### src/rtl/mem_access_unit_pkg.sv
`default_nettype none
// ============================================================================
// Module      : mem_access_unit_pkg
// Description : Shared constants, FSM state type and the access legality
//               rule for the data-memory access unit.
// Revision    : 1.0 - initial release
// ============================================================================
package mem_access_unit_pkg;

  // RV32I load/store funct3 encodings
  localparam logic [2:0] F3_LB  = 3'b000;
  localparam logic [2:0] F3_LH  = 3'b001;
  localparam logic [2:0] F3_LW  = 3'b010;
  localparam logic [2:0] F3_LBU = 3'b100;
  localparam logic [2:0] F3_LHU = 3'b101;
  localparam logic [2:0] F3_SB  = 3'b000;
  localparam logic [2:0] F3_SH  = 3'b001;
  localparam logic [2:0] F3_SW  = 3'b010;

  typedef enum logic [1:0] {
    ST_IDLE   = 2'd0,
    ST_ACCESS = 2'd1,
    ST_DONE   = 2'd2
  } state_t;

  // Width must be known, naturally aligned, and unsigned variants are loads only
  function automatic logic access_legal(input logic write,
                                        input logic [2:0] f3,
                                        input logic [1:0] a);
    logic ok;
    case (f3[1:0])
      2'b00:   ok = 1'b1;
      2'b01:   ok = ~a[0];
      2'b10:   ok = (a == 2'b00) & ~f3[2];
      default: ok = 1'b0;
    endcase
    if (write && f3[2]) ok = 1'b0;
    return ok;
  endfunction

endpackage
`default_nettype wire

### src/rtl/mem_access_unit_if.sv
`default_nettype none
// ============================================================================
// Module      : mem_access_unit_if
// Description : Valid/ready data-memory bus between the access unit and memory.
// Revision    : 1.0 - initial release
// ============================================================================
interface mem_access_unit_if;
  logic        valid;
  logic        write;
  logic [31:0] addr;
  logic [31:0] wdata;
  logic [3:0]  wstrb;
  logic        ready;
  logic [31:0] rdata;

  modport master (output valid, write, addr, wdata, wstrb,
                  input  ready, rdata);
  modport slave  (input  valid, write, addr, wdata, wstrb,
                  output ready, rdata);
endinterface
`default_nettype wire

### src/rtl/mem_access_unit_load_extend.sv
`default_nettype none
// ============================================================================
// Module      : mem_access_unit_load_extend
// Description : Selects the addressed byte/half lane of a read word and
//               sign- or zero-extends it according to the load funct3.
// Revision    : 1.0 - initial release
// ============================================================================
module mem_access_unit_load_extend
  import mem_access_unit_pkg::*;
(
  input  logic [31:0] rdata,
  input  logic [1:0]  addr_lo,
  input  logic [2:0]  funct3,
  output logic [31:0] data
);

  logic [31:0] w_shifted;

  // Shift the addressed lane down to bit 0, then extend by access type
  always_comb begin
    w_shifted = rdata >> {addr_lo, 3'b000};
    case (funct3)
      F3_LB:   data = {{24{w_shifted[7]}}, w_shifted[7:0]};
      F3_LH:   data = {{16{w_shifted[15]}}, w_shifted[15:0]};
      F3_LBU:  data = {24'h0, w_shifted[7:0]};
      F3_LHU:  data = {16'h0, w_shifted[15:0]};
      default: data = rdata;
    endcase
  end

endmodule
`default_nettype wire

### src/rtl/mem_access_unit.sv
`default_nettype none
// ============================================================================
// Module      : mem_access_unit
// Description : MEM-stage data-memory access unit: strobe/lane generation,
//               load extension, pipeline stall, fault and timeout detection.
// Revision    : 1.0 - initial release
// ============================================================================
module mem_access_unit
  import mem_access_unit_pkg::*;
#(
  parameter int MAX_WAIT = 16
) (
  input  logic               clk,
  input  logic               rst_n,
  input  logic               en,
  input  logic               mem_request_type_in,
  input  logic               mem_request_write_in,
  input  logic [2:0]         funct3_in,
  input  logic [31:0]        addr_in,
  input  logic [31:0]        store_data_in,
  input  logic               kill_in,
  output logic               stall_out,
  output logic [31:0]        load_data_out,
  output logic               load_valid_out,
  output logic               access_fault_out,
  output logic               timeout_out,
  mem_access_unit_if.master  dmem
);

  state_t      r_state;
  logic        r_write;
  logic [2:0]  r_funct3;
  logic [1:0]  r_addr_lo;
  logic        r_killed;
  logic [7:0]  r_wait;
  logic        r_valid;
  logic [31:0] r_addr;
  logic [31:0] r_wdata;
  logic [3:0]  r_wstrb;
  logic [31:0] r_load_data;
  logic        r_load_valid;
  logic        r_timeout;

  logic        w_req;
  logic        w_legal;
  logic        w_timeout;
  logic        w_drop_load;
  logic [3:0]  w_wstrb;
  logic [31:0] w_wdata;
  logic [31:0] w_ext;

  assign w_req     = en & mem_request_type_in & ~kill_in & (r_state == ST_IDLE);
  assign w_legal   = access_legal(mem_request_write_in, funct3_in, addr_in[1:0]);
  assign w_timeout = ~dmem.ready & (r_wait == 8'(MAX_WAIT - 1));
  // A kill seen in any ACCESS cycle, including the completing one, discards the load
  assign w_drop_load = r_write | r_killed | kill_in;

  // Gated by rst_n so every output reads 0 while reset is held
  assign stall_out        = rst_n & ((r_state == ST_ACCESS) | (w_req & w_legal));
  assign access_fault_out = rst_n & w_req & ~w_legal;

  assign load_data_out  = r_load_data;
  assign load_valid_out = r_load_valid;
  assign timeout_out    = r_timeout;
  assign dmem.valid     = r_valid;
  assign dmem.write     = r_write;
  assign dmem.addr      = r_addr;
  assign dmem.wdata     = r_wdata;
  assign dmem.wstrb     = r_wstrb;

  // Lane placement of store data and byte strobes for the incoming request
  always_comb begin
    w_wstrb = 4'b0000;
    w_wdata = 32'h0;
    if (mem_request_write_in) begin
      case (funct3_in)
        F3_SB: begin
          w_wstrb = 4'b0001 << addr_in[1:0];
          w_wdata = {4{store_data_in[7:0]}};
        end
        F3_SH: begin
          w_wstrb = 4'b0011 << {addr_in[1], 1'b0};
          w_wdata = {2{store_data_in[15:0]}};
        end
        F3_SW: begin
          w_wstrb = 4'b1111;
          w_wdata = store_data_in;
        end
        default: ;
      endcase
    end
  end

  mem_access_unit_load_extend u_load_extend (
    .rdata   (dmem.rdata),
    .addr_lo (r_addr_lo),
    .funct3  (r_funct3),
    .data    (w_ext)
  );

  // Access FSM with registered bus outputs, load result and sticky timeout
  always_ff @(posedge clk or negedge rst_n) begin
    if (!rst_n) begin
      r_state      <= ST_IDLE;
      r_write      <= 1'b0;
      r_funct3     <= 3'b000;
      r_addr_lo    <= 2'b00;
      r_killed     <= 1'b0;
      r_wait       <= 8'h00;
      r_valid      <= 1'b0;
      r_addr       <= 32'h0;
      r_wdata      <= 32'h0;
      r_wstrb      <= 4'b0000;
      r_load_data  <= 32'h0;
      r_load_valid <= 1'b0;
      r_timeout    <= 1'b0;
    end else begin
      r_load_valid <= 1'b0;
      case (r_state)
        ST_IDLE: begin
          if (w_req && w_legal) begin
            r_write   <= mem_request_write_in;
            r_funct3  <= funct3_in;
            r_addr_lo <= addr_in[1:0];
            r_addr    <= {addr_in[31:2], 2'b00};
            r_wdata   <= w_wdata;
            r_wstrb   <= w_wstrb;
            r_valid   <= 1'b1;
            r_wait    <= 8'h00;
            r_killed  <= 1'b0;
            r_state   <= ST_ACCESS;
          end
        end
        ST_ACCESS: begin
          if (kill_in) r_killed <= 1'b1;
          if (dmem.ready) begin
            r_valid <= 1'b0;
            if (!w_drop_load) begin
              r_load_data  <= w_ext;
              r_load_valid <= 1'b1;
            end
            r_state <= ST_DONE;
          end else if (w_timeout) begin
            r_valid   <= 1'b0;
            r_timeout <= 1'b1;
            if (!w_drop_load) begin
              r_load_data  <= 32'h0;
              r_load_valid <= 1'b1;
            end
            r_state <= ST_DONE;
          end else begin
            r_wait <= r_wait + 8'd1;
          end
        end
        ST_DONE: r_state <= ST_IDLE;
        default: r_state <= ST_IDLE;
      endcase
    end
  end

endmodule
`default_nettype wire
### src/flat_wrapper.sv
// flat-port wrapper written by rule: the top's interface ports become plain ports
module mem_access_unit_flat import mem_access_unit_pkg::*;
#(
  parameter int MAX_WAIT = 16
)
  (clk, rst_n, en, mem_request_type_in, mem_request_write_in, funct3_in, addr_in, store_data_in, kill_in, stall_out, load_data_out, load_valid_out, access_fault_out, timeout_out, dmem_valid, dmem_write, dmem_addr, dmem_wdata, dmem_wstrb, dmem_ready, dmem_rdata);
  mem_access_unit_if dmem_i ();
  input  logic clk;
  input  logic rst_n;
  input  logic en;
  input  logic mem_request_type_in;
  input  logic mem_request_write_in;
  input  logic [2:0] funct3_in;
  input  logic [31:0] addr_in;
  input  logic [31:0] store_data_in;
  input  logic kill_in;
  output logic stall_out;
  output logic [31:0] load_data_out;
  output logic load_valid_out;
  output logic access_fault_out;
  output logic timeout_out;
  output wire logic [$bits(dmem_i.valid)-1:0] dmem_valid;
  output wire logic [$bits(dmem_i.write)-1:0] dmem_write;
  output wire logic [$bits(dmem_i.addr)-1:0] dmem_addr;
  output wire logic [$bits(dmem_i.wdata)-1:0] dmem_wdata;
  output wire logic [$bits(dmem_i.wstrb)-1:0] dmem_wstrb;
  input wire logic [$bits(dmem_i.ready)-1:0] dmem_ready;
  input wire logic [$bits(dmem_i.rdata)-1:0] dmem_rdata;
  assign dmem_valid = dmem_i.valid;
  assign dmem_write = dmem_i.write;
  assign dmem_addr = dmem_i.addr;
  assign dmem_wdata = dmem_i.wdata;
  assign dmem_wstrb = dmem_i.wstrb;
  assign dmem_i.ready = dmem_ready;
  assign dmem_i.rdata = dmem_rdata;
  mem_access_unit #(.MAX_WAIT(MAX_WAIT)) u_core (.clk(clk), .rst_n(rst_n), .en(en), .mem_request_type_in(mem_request_type_in), .mem_request_write_in(mem_request_write_in), .funct3_in(funct3_in), .addr_in(addr_in), .store_data_in(store_data_in), .kill_in(kill_in), .stall_out(stall_out), .load_data_out(load_data_out), .load_valid_out(load_valid_out), .access_fault_out(access_fault_out), .timeout_out(timeout_out), .dmem(dmem_i));
endmodule
### config.mk
export PLATFORM = ihp-sg13g2
export DESIGN_NAME = mem_access_unit_flat
export DESIGN_NICKNAME = d
export VERILOG_FILES = /design/src/rtl/mem_access_unit_pkg.sv /design/src/rtl/mem_access_unit_if.sv /design/src/rtl/mem_access_unit_load_extend.sv /design/src/rtl/mem_access_unit.sv /design/src/flat_wrapper.sv
export SDC_FILE = /design/constraint.sdc
export NUM_CORES = 1
export LEC_CHECK = 0
export BUFFER_PORTS_ARGS = -buffer_cell sg13g2_buf_2
export CELL_PAD_IN_SITES_DETAIL_PLACEMENT = 0
export CELL_PAD_IN_SITES_GLOBAL_PLACEMENT = 1
export CORE_MARGIN = 30
export CORE_UTILIZATION = 43
export CTS_BUF_LIST = sg13g2_buf_4 sg13g2_buf_8
export DETAILED_ROUTE_END_ITERATION = 8
export GPL_TIMING_DRIVEN = 0
export PLACE_DENSITY = 0.81
export SLEW_MARGIN = 20
export SYNTH_ARGS = -nofsm -noshare
export SYNTH_HDL_FRONTEND = slang
export SYNTH_SLANG_ARGS = --single-unit
### constraint.sdc
create_clock -name clk -period 1.5 [get_ports clk]
set_input_delay 0.15 -clock clk [delete_from_list [all_inputs] [get_ports clk]]
set_output_delay 0.15 -clock clk [all_outputs]
set_load 0.01 [all_outputs]
### ihp-sg13g2_excerpts/config.mk
# Some lines of ihp-sg13g2/config.mk
# A value set with ?= is a default, which the design's own settings replace.
export DONT_USE_CELLS += \
sg13g2_lgcp_1 \
sg13g2_sighold \
sg13g2_slgcp_1 \
sg13g2_dfrbp_2
export CORE_MARGIN ?= 17.5
export PLACE_DENSITY ?= 0.65
export MIN_ROUTING_LAYER    ?= Metal2
export MAX_ROUTING_LAYER    ?= Metal5
### ihp-sg13g2_excerpts/tech.lef
# Some lines of ihp-sg13g2/lef/sg13g2_tech.lef
LAYER Metal2
  TYPE ROUTING ;
  DIRECTION VERTICAL ;
  PITCH 0.48 ;
  WIDTH 0.20 ;
END Metal2
LAYER Metal3
  TYPE ROUTING ;
  DIRECTION HORIZONTAL ;
  PITCH 0.42 ;
  WIDTH 0.20 ;
END Metal3
LAYER Metal4
  TYPE ROUTING ;
  DIRECTION VERTICAL ;
  PITCH 0.48 ;
  WIDTH 0.20 ;
END Metal4
LAYER Metal5
  TYPE ROUTING ;
  DIRECTION HORIZONTAL ;
  PITCH 0.42 ;
  WIDTH 0.20 ;
END Metal5
# Some lines of ihp-sg13g2/lef/sg13g2_stdcell.lef
SITE CoreSite
  CLASS CORE ;
  SIZE 0.48 BY 3.78 ;
END CoreSite
### ihp-sg13g2_excerpts/setRC.tcl
# Some lines of ihp-sg13g2/setRC.tcl
# kohm/um and pF/um, for estimates until the routed wires are extracted.
set_layer_rc -layer Metal2 -resistance 2.53519E-03 -capacitance 1.69121E-04
set_layer_rc -layer Metal3 -resistance 1.54329E-03 -capacitance 1.82832E-04
set_layer_rc -layer Metal4 -resistance 6.31424E-04 -capacitance 1.66454E-04
set_layer_rc -layer Metal5 -resistance 6.84051E-04 -capacitance 8.57431E-05
set_wire_rc -signal -resistance 2.07259E-03 -capacitance 1.73072E-04
set_wire_rc -clock -resistance 2.48603E-03 -capacitance 1.44812E-04
### ihp-sg13g2_excerpts/cells.lib
/* Parts of the Liberty data used for synthesis and timing (excerpt, values as in the source). It
   holds, for a selection of cell families, the type with the most instances after synthesis of the
   first run. It also covers part of the worst setup path after synthesis of the first run. Delay
   tables are given for some arcs of that path, cut to the rows and columns near its slews and
   loads. Of an arc's conditions, only those that set its delay on the path are kept. Everything
   else is left out. */
/* ihp-sg13g2/lib/sg13g2_stdcell_typ_1p20V_25C.lib */
library (sg13g2_stdcell_typ_1p20V_25C) {
  delay_model : table_lookup;
  capacitive_load_unit (1,pf);
  leakage_power_unit : "1pW";
  time_unit : "1ns";
  voltage_unit : "1V";
  nom_temperature : 25;
  nom_voltage : 1.2;
  operating_conditions (sg13g2_stdcell_typ_1p20V_25C) {
    process : 1;
    temperature : 25;
    voltage : 1.2;
  }
  lu_table_template (TIMING_DELAY_7x7ds1) {
    variable_1 : input_net_transition;
    variable_2 : total_output_net_capacitance;
  }
  cell (sg13g2_a21oi_1) {
    area : 9.072;
    cell_leakage_power : 114.477;
    pin (Y) {
      direction : "output";
      function : "!((A1*A2)+B1)";
    }
    pin (A1) {
      direction : "input";
      capacitance : 0.00301392;
    }
    pin (A2) {
      direction : "input";
      capacitance : 0.00304949;
    }
    pin (B1) {
      direction : "input";
      capacitance : 0.00287829;
    }
  }
  cell (sg13g2_a221oi_1) {
    area : 14.5152;
    pin (Y) {
      direction : "output";
      function : "!((A1*A2)+(B1*B2)+C1)";
      timing () {
        related_pin : "A1";
        timing_sense : negative_unate;
        timing_type : combinational;
        when : "(A2 * B1 * !B2 * !C1)";
        cell_rise (TIMING_DELAY_7x7ds1) {
          index_1 ("0.0186, 0.0966");
          index_2 ("0.001, 0.0234");
          values ( \
            "0.10679, 0.30735", \
            "0.135137, 0.3378" \
          );
        }
      }
    }
    pin (A1) {
      direction : "input";
      capacitance : 0.00296655;
    }
    pin (A2) {
      direction : "input";
      capacitance : 0.00300247;
    }
    pin (B1) {
      direction : "input";
      capacitance : 0.00292453;
    }
    pin (B2) {
      direction : "input";
      capacitance : 0.00302059;
    }
    pin (C1) {
      direction : "input";
      capacitance : 0.0028559;
    }
  }
  cell (sg13g2_and2_1) {
    area : 9.072;
    pin (X) {
      direction : "output";
      function : "(A*B)";
      timing () {
        related_pin : "B";
        timing_sense : positive_unate;
        timing_type : combinational;
        cell_rise (TIMING_DELAY_7x7ds1) {
          index_1 ("0.0186, 0.0966");
          index_2 ("0.001, 0.0234, 0.039");
          values ( \
            "0.0708644, 0.139707, 0.183297", \
            "0.101782, 0.171414, 0.21506" \
          );
        }
      }
    }
    pin (A) {
      direction : "input";
      capacitance : 0.00254256;
    }
    pin (B) {
      direction : "input";
      capacitance : 0.00253612;
    }
  }
  cell (sg13g2_buf_8) {
    area : 23.5872;
    pin (X) {
      direction : "output";
      function : "A";
      timing () {
        related_pin : "A";
        timing_sense : positive_unate;
        timing_type : combinational;
        cell_rise (TIMING_DELAY_7x7ds1) {
          index_1 ("0.0186, 0.0966");
          index_2 ("0.001, 0.1872, 0.312");
          values ( \
            "0.0558704, 0.128711, 0.172578", \
            "0.0936785, 0.167695, 0.211413" \
          );
        }
        cell_fall (TIMING_DELAY_7x7ds1) {
          index_1 ("0.0186, 0.0966");
          index_2 ("0.001, 0.1872");
          values ( \
            "0.0630408, 0.128584", \
            "0.100198, 0.166951" \
          );
        }
      }
    }
    pin (A) {
      direction : "input";
      capacitance : 0.00856578;
    }
  }
  cell (sg13g2_dfrbpq_1) {
    area : 48.9888;
    cell_leakage_power : 510.516;
    pin (Q) {
      direction : "output";
      function : "IQ";
    }
    pin (CLK) {
      direction : "input";
      capacitance : 0.00276968;
    }
    pin (D) {
      direction : "input";
      capacitance : 0.00141962;
    }
    pin (RESET_B) {
      direction : "input";
      capacitance : 0.00508666;
    }
    ff (IQ,IQN) {
      clear : "RESET_B'";
      clocked_on : "CLK";
      next_state : "D";
    }
  }
  cell (sg13g2_mux2_1) {
    area : 18.144;
    cell_leakage_power : 246.339;
    pin (X) {
      direction : "output";
      function : "(!S*A0)+(S*A1)";
      timing () {
        related_pin : "S";
        timing_sense : negative_unate;
        timing_type : combinational;
        when : "(A0 * !A1)";
        cell_fall (TIMING_DELAY_7x7ds1) {
          index_1 ("0.0186, 0.0966");
          index_2 ("0.001, 0.0234, 0.039");
          values ( \
            "0.138607, 0.204684, 0.240811", \
            "0.171992, 0.237997, 0.274246" \
          );
        }
      }
    }
    pin (A0) {
      direction : "input";
      capacitance : 0.00278055;
    }
    pin (A1) {
      direction : "input";
      capacitance : 0.00288461;
    }
    pin (S) {
      direction : "input";
      capacitance : 0.00505031;
    }
  }
  cell (sg13g2_or2_2) {
    area : 10.8864;
    pin (X) {
      direction : "output";
      function : "(A+B)";
      timing () {
        related_pin : "A";
        timing_sense : positive_unate;
        timing_type : combinational;
        cell_rise (TIMING_DELAY_7x7ds1) {
          index_1 ("0.0966, 0.174, 0.3294");
          index_2 ("0.001, 0.0468, 0.078");
          values ( \
            "0.108122, 0.1805, 0.224137", \
            "0.136502, 0.211023, 0.254588", \
            "0.177926, 0.256542, 0.299929" \
          );
        }
      }
    }
    pin (A) {
      direction : "input";
      capacitance : 0.00245609;
    }
    pin (B) {
      direction : "input";
      capacitance : 0.00228363;
    }
  }
}
; The excerpt's cells in the synthesized netlist of the first run
[synth_cells_by_type]
columns = cell_type, count, area_um2
row1 = dfrbpq_1, 118, 5780.7
row2 = mux2_1, 96, 1741.8
row3 = a21oi_1, 60, 544.3
row4 = a221oi_1, 28, 406.4
row5 = and2_1, 25, 226.8
row6 = buf_8, 4, 94.3
row7 = or2_2, 1, 10.9
row8 = other types (23), 279, 2710.4
row9 = total, 611, 11515.7

; Cell delays on the worst setup path before layout of the first run
; No wires, ideal clock.
[synth_path_start]
path_type = input to register
input_arrival_ns = 0.1500
[synth_arcs]
columns = cell_type, pins, edges, input_slew_ns, load_pF, cell_delay_ns, out_arrival_ns
row1 = buf_8, A->X, fall->fall, 0.0000, 0.0192, 0.0606, 0.2106
row2 = a221oi_1, A1->Y, fall->rise, 0.0222, 0.0055, 0.1480, 0.3586
row3 = or2_2, A->X, rise->rise, 0.1367, 0.0116, 0.1398, 0.4984
row4 = and2_1, B->X, rise->rise, 0.0417, 0.0087, 0.1038, 0.6022
row5 = buf_8, A->X, rise->rise, 0.0530, 0.0862, 0.1061, 0.7083
row6 = buf_8, A->X, rise->rise, 0.0566, 0.0346, 0.0876, 0.7958
row7 = mux2_1, S->X, rise->fall, 0.0322, 0.0014, 0.1457, 0.9416
[synth_path_end]
arrival_time_ns = 0.9416
required_ns = 1.3782
path_slack_ns = 0.4366

==> impl_metrics.csv, run 1 <==
group,metric,value,unit
timing,fin_skew,0.00934,ns
drt,first_iter_violations,289,
synthesis,synth.top_cells.by_count,"dfrbpq_1 (118), mux2_1 (96), a21oi_1 (60)",
worst_setup_path,worst-setup-path-type,"flip-flop to flip-flop",
timing,final_hold_viol_count,0,
timing,tightestPinTransition,0.313,ns
timing,setup_viol,0,
synthesis,synthCells,611,
global_route,grt_max_degree,17,
worst_setup_path,worst_ep_arrival_time,1.60,ns
min_path,holdPathStages,2,
drt,drc,0,
floorplan,start_util,43.4,%
floorplan,dieArea,50000,um2
power,p_leak,816,nW
final_layout,design_area,15300,um2
final_layout,area_growth,32.4,%
clock_network,cts_tree,"done",
drt,wl_per_cell,34.7,um
worst_setup_path,reg2reg_depth,8,
synthesis,synth_top_area_share,50.2,%
clock_network,cts_buffers,49,
floorplan,tap_cells,0,
clock_network,clock_latency,0.30,ns
worst_setup_path,r2r_start,"u_core.r_wait[5]",
floorplan,die_w,224,um
power,finalPower,10.1,mW
drt,drtPass1Iterations,4,
timing,fmax,701,MHz
synthesis,synth_seq_cells,118,
floorplan,io-pin-count,212,
synthesis,yosysMostFrequentCell,"dfrbpq_1",
synthesis,syn-cell-area,11500,um2
worst_setup_path,worstSetupEndpointType,"flip-flop",
worst_setup_path,worstSetupStartpointType,"flip-flop",
timing,slew_violations,0,
power,powerDensity,665,nW/um2
timing,finalSetupTns,0,ns
timing,max-slew-margin-rel,87.5,%
synthesis,synth_largest_area_cell,"dfrbpq_1",
global_route,grt.total_usage,8.51,%
drt,routed_wl,32.9,mm
drt,num_vias,5694,
final_layout,nFillCells,1449,
final_layout,instances_no_fill,948,
global_route,first_global_vias,6075,
clock_network,cts-root-buf,"buf_8",
drt,wl_metal3,15.7,mm
timing,fin_crit_sh,95.1,%
synthesis,synth_area_leaders,"dfrbpq_1 (50%), mux2_1 (15%), a21oi_1 (4.7%)",
drt,ant_nets,0,
min_path,worstHoldStart,"addr_in[13]",
floorplan,die-height,224,um
flow_run,drv_cap,0,
worst_setup_path,rrSetupSlack,0.07,ns
worst_setup_path,required,1.67,ns
global_route,grt_pass1_wl,47.5,mm
placed_design,hpwl,26.8,mm
clock_network,cts.sinks,118,
clock_network,path_clk_slew,0.02,ns
clock_network,htreeDepth,5,
power,max-vdd-ir-drop,12.9,mV
timing,hold_ws,0.0394,ns
worst_setup_path,crit-reg2reg-capture,"u_core.load_data_out[9]",
final_layout,antenna_cells,0,
synthesis,synth-main-ff-cell,"dfrbpq_1",
drt,maxUsedRoutingLayer,"Metal4",
clock_network,clockBufferDepth,3,
min_path,hp-class,"input pin to flip-flop",
floorplan,row_count,43,
synthesis,ys_seq_area_share,50.2,%
run_status,violations,"fanout limit",
synthesis,synth_warnings,1,
global_route,grt_overflow_total,0,
placed_design,dpl.cell_count,878,
min_path,hold_end,"u_core.dmem.addr[13]",
placed_design,io_buffers,206,
drt,via_per_inst,6.01,
timing,drv_fanout,1,
final_layout,final_nets,1046,
drt,wl_metal2,16.3,mm
placed_design,place_area,13800,um2
synthesis,ys_types,30,
drt,wl_metal4,920,um
floorplan,core,26500,um2
timing,finalCriticalPeriod,1.43,ns
global_route,antenna_found_initial,0,
synthesis,syn_avg_cell_area,18.8,um2
worst_setup_path,worstPathMaxFanout,8,
placed_design,place.gp.congestion,0.591,
run_status,outcome,"finished, violations left",
final_layout,drive_gt1_share,33.3,%
==> cells in the final DEF, fill, tap and decap left out, types with 10 or more instances in the layout <==
cell        n
nor2b_1    11
mux2_1     96
or2_1      10
buf_8      53
a21o_1     17
o21ai_1    55
inv_1      40
nor2_1     11
and2_1     25
buf_4      14
dfrbpq_1  117
buf_1      73
nand2_1    37
nand2b_1   22
a221oi_1   28
buf_2     233
a21oi_1    59
==> critical path: stages (launching register included) <==
cell	delay, ns
dfrbpq_1	0.21
nor4_2	0.22
a21oi_1	0.11
buf_4	0.10
buf_2	0.12
buf_4	0.10
buf_1	0.16
a221oi_1	0.20
o21ai_1	0.07
==> where the power goes <==
group	switching, mW	internal [mW]
Combinational	0.850	0.828
Clock	1.12	2.40
Sequential	0.171	4.77
==> area by class of cell <==
cell class | count | area (um2) | area share [%]
Buffer | 56 | 784 | 5.14
Clock buffer | 49 | 1160 | 7.58
Clock inverter | 10 | 54.4 | 0.357
Inverter | 32 | 178 | 1.17
Multi-Input combinational cell | 404 | 4770 | 31.3
Sequential cell | 118 | 5780 | 37.9
Tie cell | 2 | 14.5 | 0.0952
Timing Repair Buffer | 277 | 2510 | 16.4
==> cell families after synthesis <==
family	share of synthesized area, %
AO/OA/AOI/OAI	15.1
XOR/XNOR	0.504
buffers and inverters	8.33
flip-flops	50.2
multiplexers	15.1
other	0.0630
AND/OR/NAND/NOR	10.7
==> per-stage QoR <==
step                      utilization, %  worst slack, ns
final                               57.5           0.0730
after global routing                57.5         -0.00533
after CTS                           57.0          0.00516
after detailed placement            52.1           -0.380
after global placement              50.5           -0.418
after floorplan                        -            0.437
==> routing by layer <==
layer	vias up	global-route usage, %
Metal3	134	14.7
Metal2	2653	19.7
Metal1	2907	-
Metal5	-	0
Metal4	0	0.171
==> worst max-delay path by stage <==
stage,cells after the start,from,end
finish,8,u_core.r_wait[5],u_core.load_data_out[9]
global placement,3,rst_n,access_fault_out
global route,8,u_core.r_wait[5],u_core.load_data_out[21]
CTS,9,u_core.r_state[0],stall_out
floorplan,7,funct3_in[0],u_core.dmem.wstrb[1]
detailed placement,9,addr_in[0],u_core.dmem.wdata[22]
==> repair_timing <==
action / 4_1_cts / 5_1_grt
setup endpoints to repair: 55 / 27
hold endpoints to repair: 0 / 2
hold buffers: 0 / 2
setup buffers: 2 / 7
pin swaps: 2 / 4
gates resized for setup: 14 / 12
==> sequential cells by signal, indices dropped and copies added (netlist names) <==
name,count
u_core.dmem.wdata,32
u_core.load_data_out,32
u_core.dmem.addr,30
u_core.r_wait,8
u_core.dmem.wstrb,4
u_core.r_funct3,3
u_core.r_addr_lo,2
u_core.r_state,2
u_core.dmem.valid,1
u_core.dmem.write,1
u_core.load_valid_out,1
u_core.r_killed,1
u_core.timeout_out,1
(Power assumes the default switching activity.)
==> inputs of run 2 (changes only) <==
- RECOVER_POWER: default -> 25
==> run 2 against run 1 <==
The run still ends with fanout limit unresolved. Global-route usage is the same. Clock skew down 0.0013 ns. Non-clock buffer count is the same. Combinational power about the same. Clock-buffer cell count stayed put. Cell count unchanged. Via count down 0.35%. Sequential share of layout area about the same. Total power barely moved. Setup slack improved by 0.0029 ns. Sequential power about the same. Hold slack gained 0.0044 ns. Critical path type unchanged. Critical endpoint is now u_core.load_data_out[0]. Highest routed layer is now Metal5.
==> impl_metrics.csv, run 2 (synthesis gave the netlist of run 1 again) <==
group,metric,value,unit
run_status,outcome,"finished, violations left",
run_status,violations,"fanout limit",
worst_setup_path,worst_ep_arrival_time,1.60,ns
floorplan,die-height,224,um
timing,finalCriticalPeriod,1.42,ns
drt,wl_metal2,15.9,mm
final_layout,layout_common_cells,"buf_2 (232), dfrbpq_1 (117), mux2_1 (96)",
drt,wl_metal4,1.24,mm
final_layout,antenna_cells,0,
timing,fin_skew,0.00808,ns
timing,setup_viol,0,
floorplan,die_w,224,um
worst_setup_path,cp_common_cell,"buf_2",
worst_setup_path,worstSetupStartpointType,"flip-flop",
drt,drc,0,
final_layout,final_nets,1046,
drt,routed_wl,32.9,mm
worst_setup_path,required,1.68,ns
global_route,grt_max_degree,17,
timing,tightestPinTransition,0.310,ns
worst_setup_path,critPathBufInv,5,
placed_design,io_buffers,206,
global_route,grt_overflow_total,0,
floorplan,start_util,43.4,%
drt,drtPass1Iterations,4,
worst_setup_path,critical-path-max-stage-delay,0.22,ns
worst_setup_path,crit_family,"buffers and inverters",
timing,fmax,702,MHz
global_route,first_global_vias,6075,
power,powerDensity,665,nW/um2
power,p_leak,816,nW
power,max-vdd-ir-drop,12.9,mV
clock_network,htreeDepth,5,
worst_setup_path,worst-setup-path-type,"flip-flop to flip-flop",
timing,fin_crit_sh,94.9,%
drt,wl_metal3,15.7,mm
worst_setup_path,worstSetupEndpointType,"flip-flop",
final_layout,final_common_cell,"buf_2",
global_route,grt_pass1_wl,47.5,mm
final_layout,drive_gt1_share,33.2,%
drt,num_vias,5674,
worst_setup_path,path_cells,"buf_2, buf_2, buf_2, buf_2, inv_2, o21ai_1, o21ai_1, mux2_1",
timing,fin_ws,0.0758,ns
final_layout,area_growth,32.4,%
timing,slew_violations,0,
placed_design,hpwl,26.8,mm
clock_network,clockBufferDepth,3,
clock_network,path_clk_slew,0.02,ns
drt,ant_nets,0,
clock_network,cts_buffers,49,
clock_network,cts_tree,"done",
drt,via_per_inst,5.99,
timing,drv_fanout,1,
floorplan,tap_cells,0,
flow_run,drv_cap,0,
floorplan,io-pin-count,212,
drt,first_iter_violations,275,
clock_network,clock_latency,0.30,ns
placed_design,dp_slack,-0.380,ns
floorplan,dieArea,50000,um2
power,finalPower,10.1,mW
global_route,antenna_found_initial,0,
floorplan,row_count,43,
clock_network,cts.sinks,118,
drt,wl_per_cell,34.7,um
worst_setup_path,slowest_stage,"dfrbpq_1",
global_route,grt.total_usage,8.51,%
clock_network,cts-root-buf,"buf_8",
floorplan,core,26500,um2
worst_setup_path,worstPathMaxFanout,8,
min_path,hp-class,"input pin to flip-flop",
timing,max-slew-margin-rel,87.6,%
timing,final_hold_viol_count,0,
placed_design,place.gp.congestion,0.591,
## run 2: cell types whose count changed in the layout (fill, tap and decap cells not counted)
cell / previous run / this run
buf_1: 73 / 74
buf_2: 233 / 232
## run 2: metrics by stage
stage / TNS (ns) / area, um2 / std cells / util [%] / hold slack (ns)
5_1_grt: -0.00816 / 15200 / 948 / 57.5 / 0.000111
6_report: 0 / 15200 / 948 / 57.5 / 0.0438
4_1_cts: 0 / 15100 / 939 / 57.0 / 0.0201
3_5_place_dp: -11.78 / 13800 / 878 / 52.1 / 0.276
3_3_place_gp: -36.85 / 13400 / 818 / 50.5 / 0.279
2_1_floorplan: 0 / 11500 / 612 / - / 0.247
## run 2: per-layer routing
layer	share of wire, %	up-vias	GRT usage, %
Metal5	0.052	-	0
Metal1	-	2906	-
Metal4	3.8	3	0.171
Metal2	49	2635	19.7
Metal3	48	130	14.7
## run 2: worst paths after layout
| check | startpoint | endpoint | slack [ns] | cells past startpoint |
|---|---|---|---|---|
| setup / recovery | u_core.r_addr_lo[1] | u_core.load_data_out[0] | 0.08 | 8 |
| hold / removal | addr_in[13] | u_core.dmem.addr[13] | 0.04 | 2 |
| setup reg to reg | u_core.r_addr_lo[1] | u_core.load_data_out[0] | 0.08 | 8 |
| hold reg to reg | u_core.timeout_out | u_core.timeout_out | 0.28 | 1 |
| max in group asynchronous | rst_n | u_core.dmem.wdata[28] | 0.54 | 5 |
| min in group asynchronous | rst_n | u_core.load_data_out[20] | 0.24 | 2 |
## run 2: area by class of cell
cell class,instances,area [um2]
fillers,1450,11300
plain buffers,56,784
inverters,32,178
clock buffers,49,1160
flip-flops and latches,118,5780
repair buffers,277,2510
clock inverters,10,54.4
multi-input cells,404,4770
tie cells,2,14.5
## run 2: repair_timing
action / 4_1_cts / 5_1_grt
endpoints found under the hold margin: 0 / 2
resized for setup: 14 / 12
pin swaps: 2 / 4
setup endpoints to repair: 55 / 27
setup buffers: 2 / 7
hold buffers: 0 / 2
## run 2: where the power goes
group | switching, mW | internal, mW
logic | 0.846 | 0.828
clock network | 1.11 | 2.40
registers | 0.171 | 4.77
total | 2.13 | 8.00
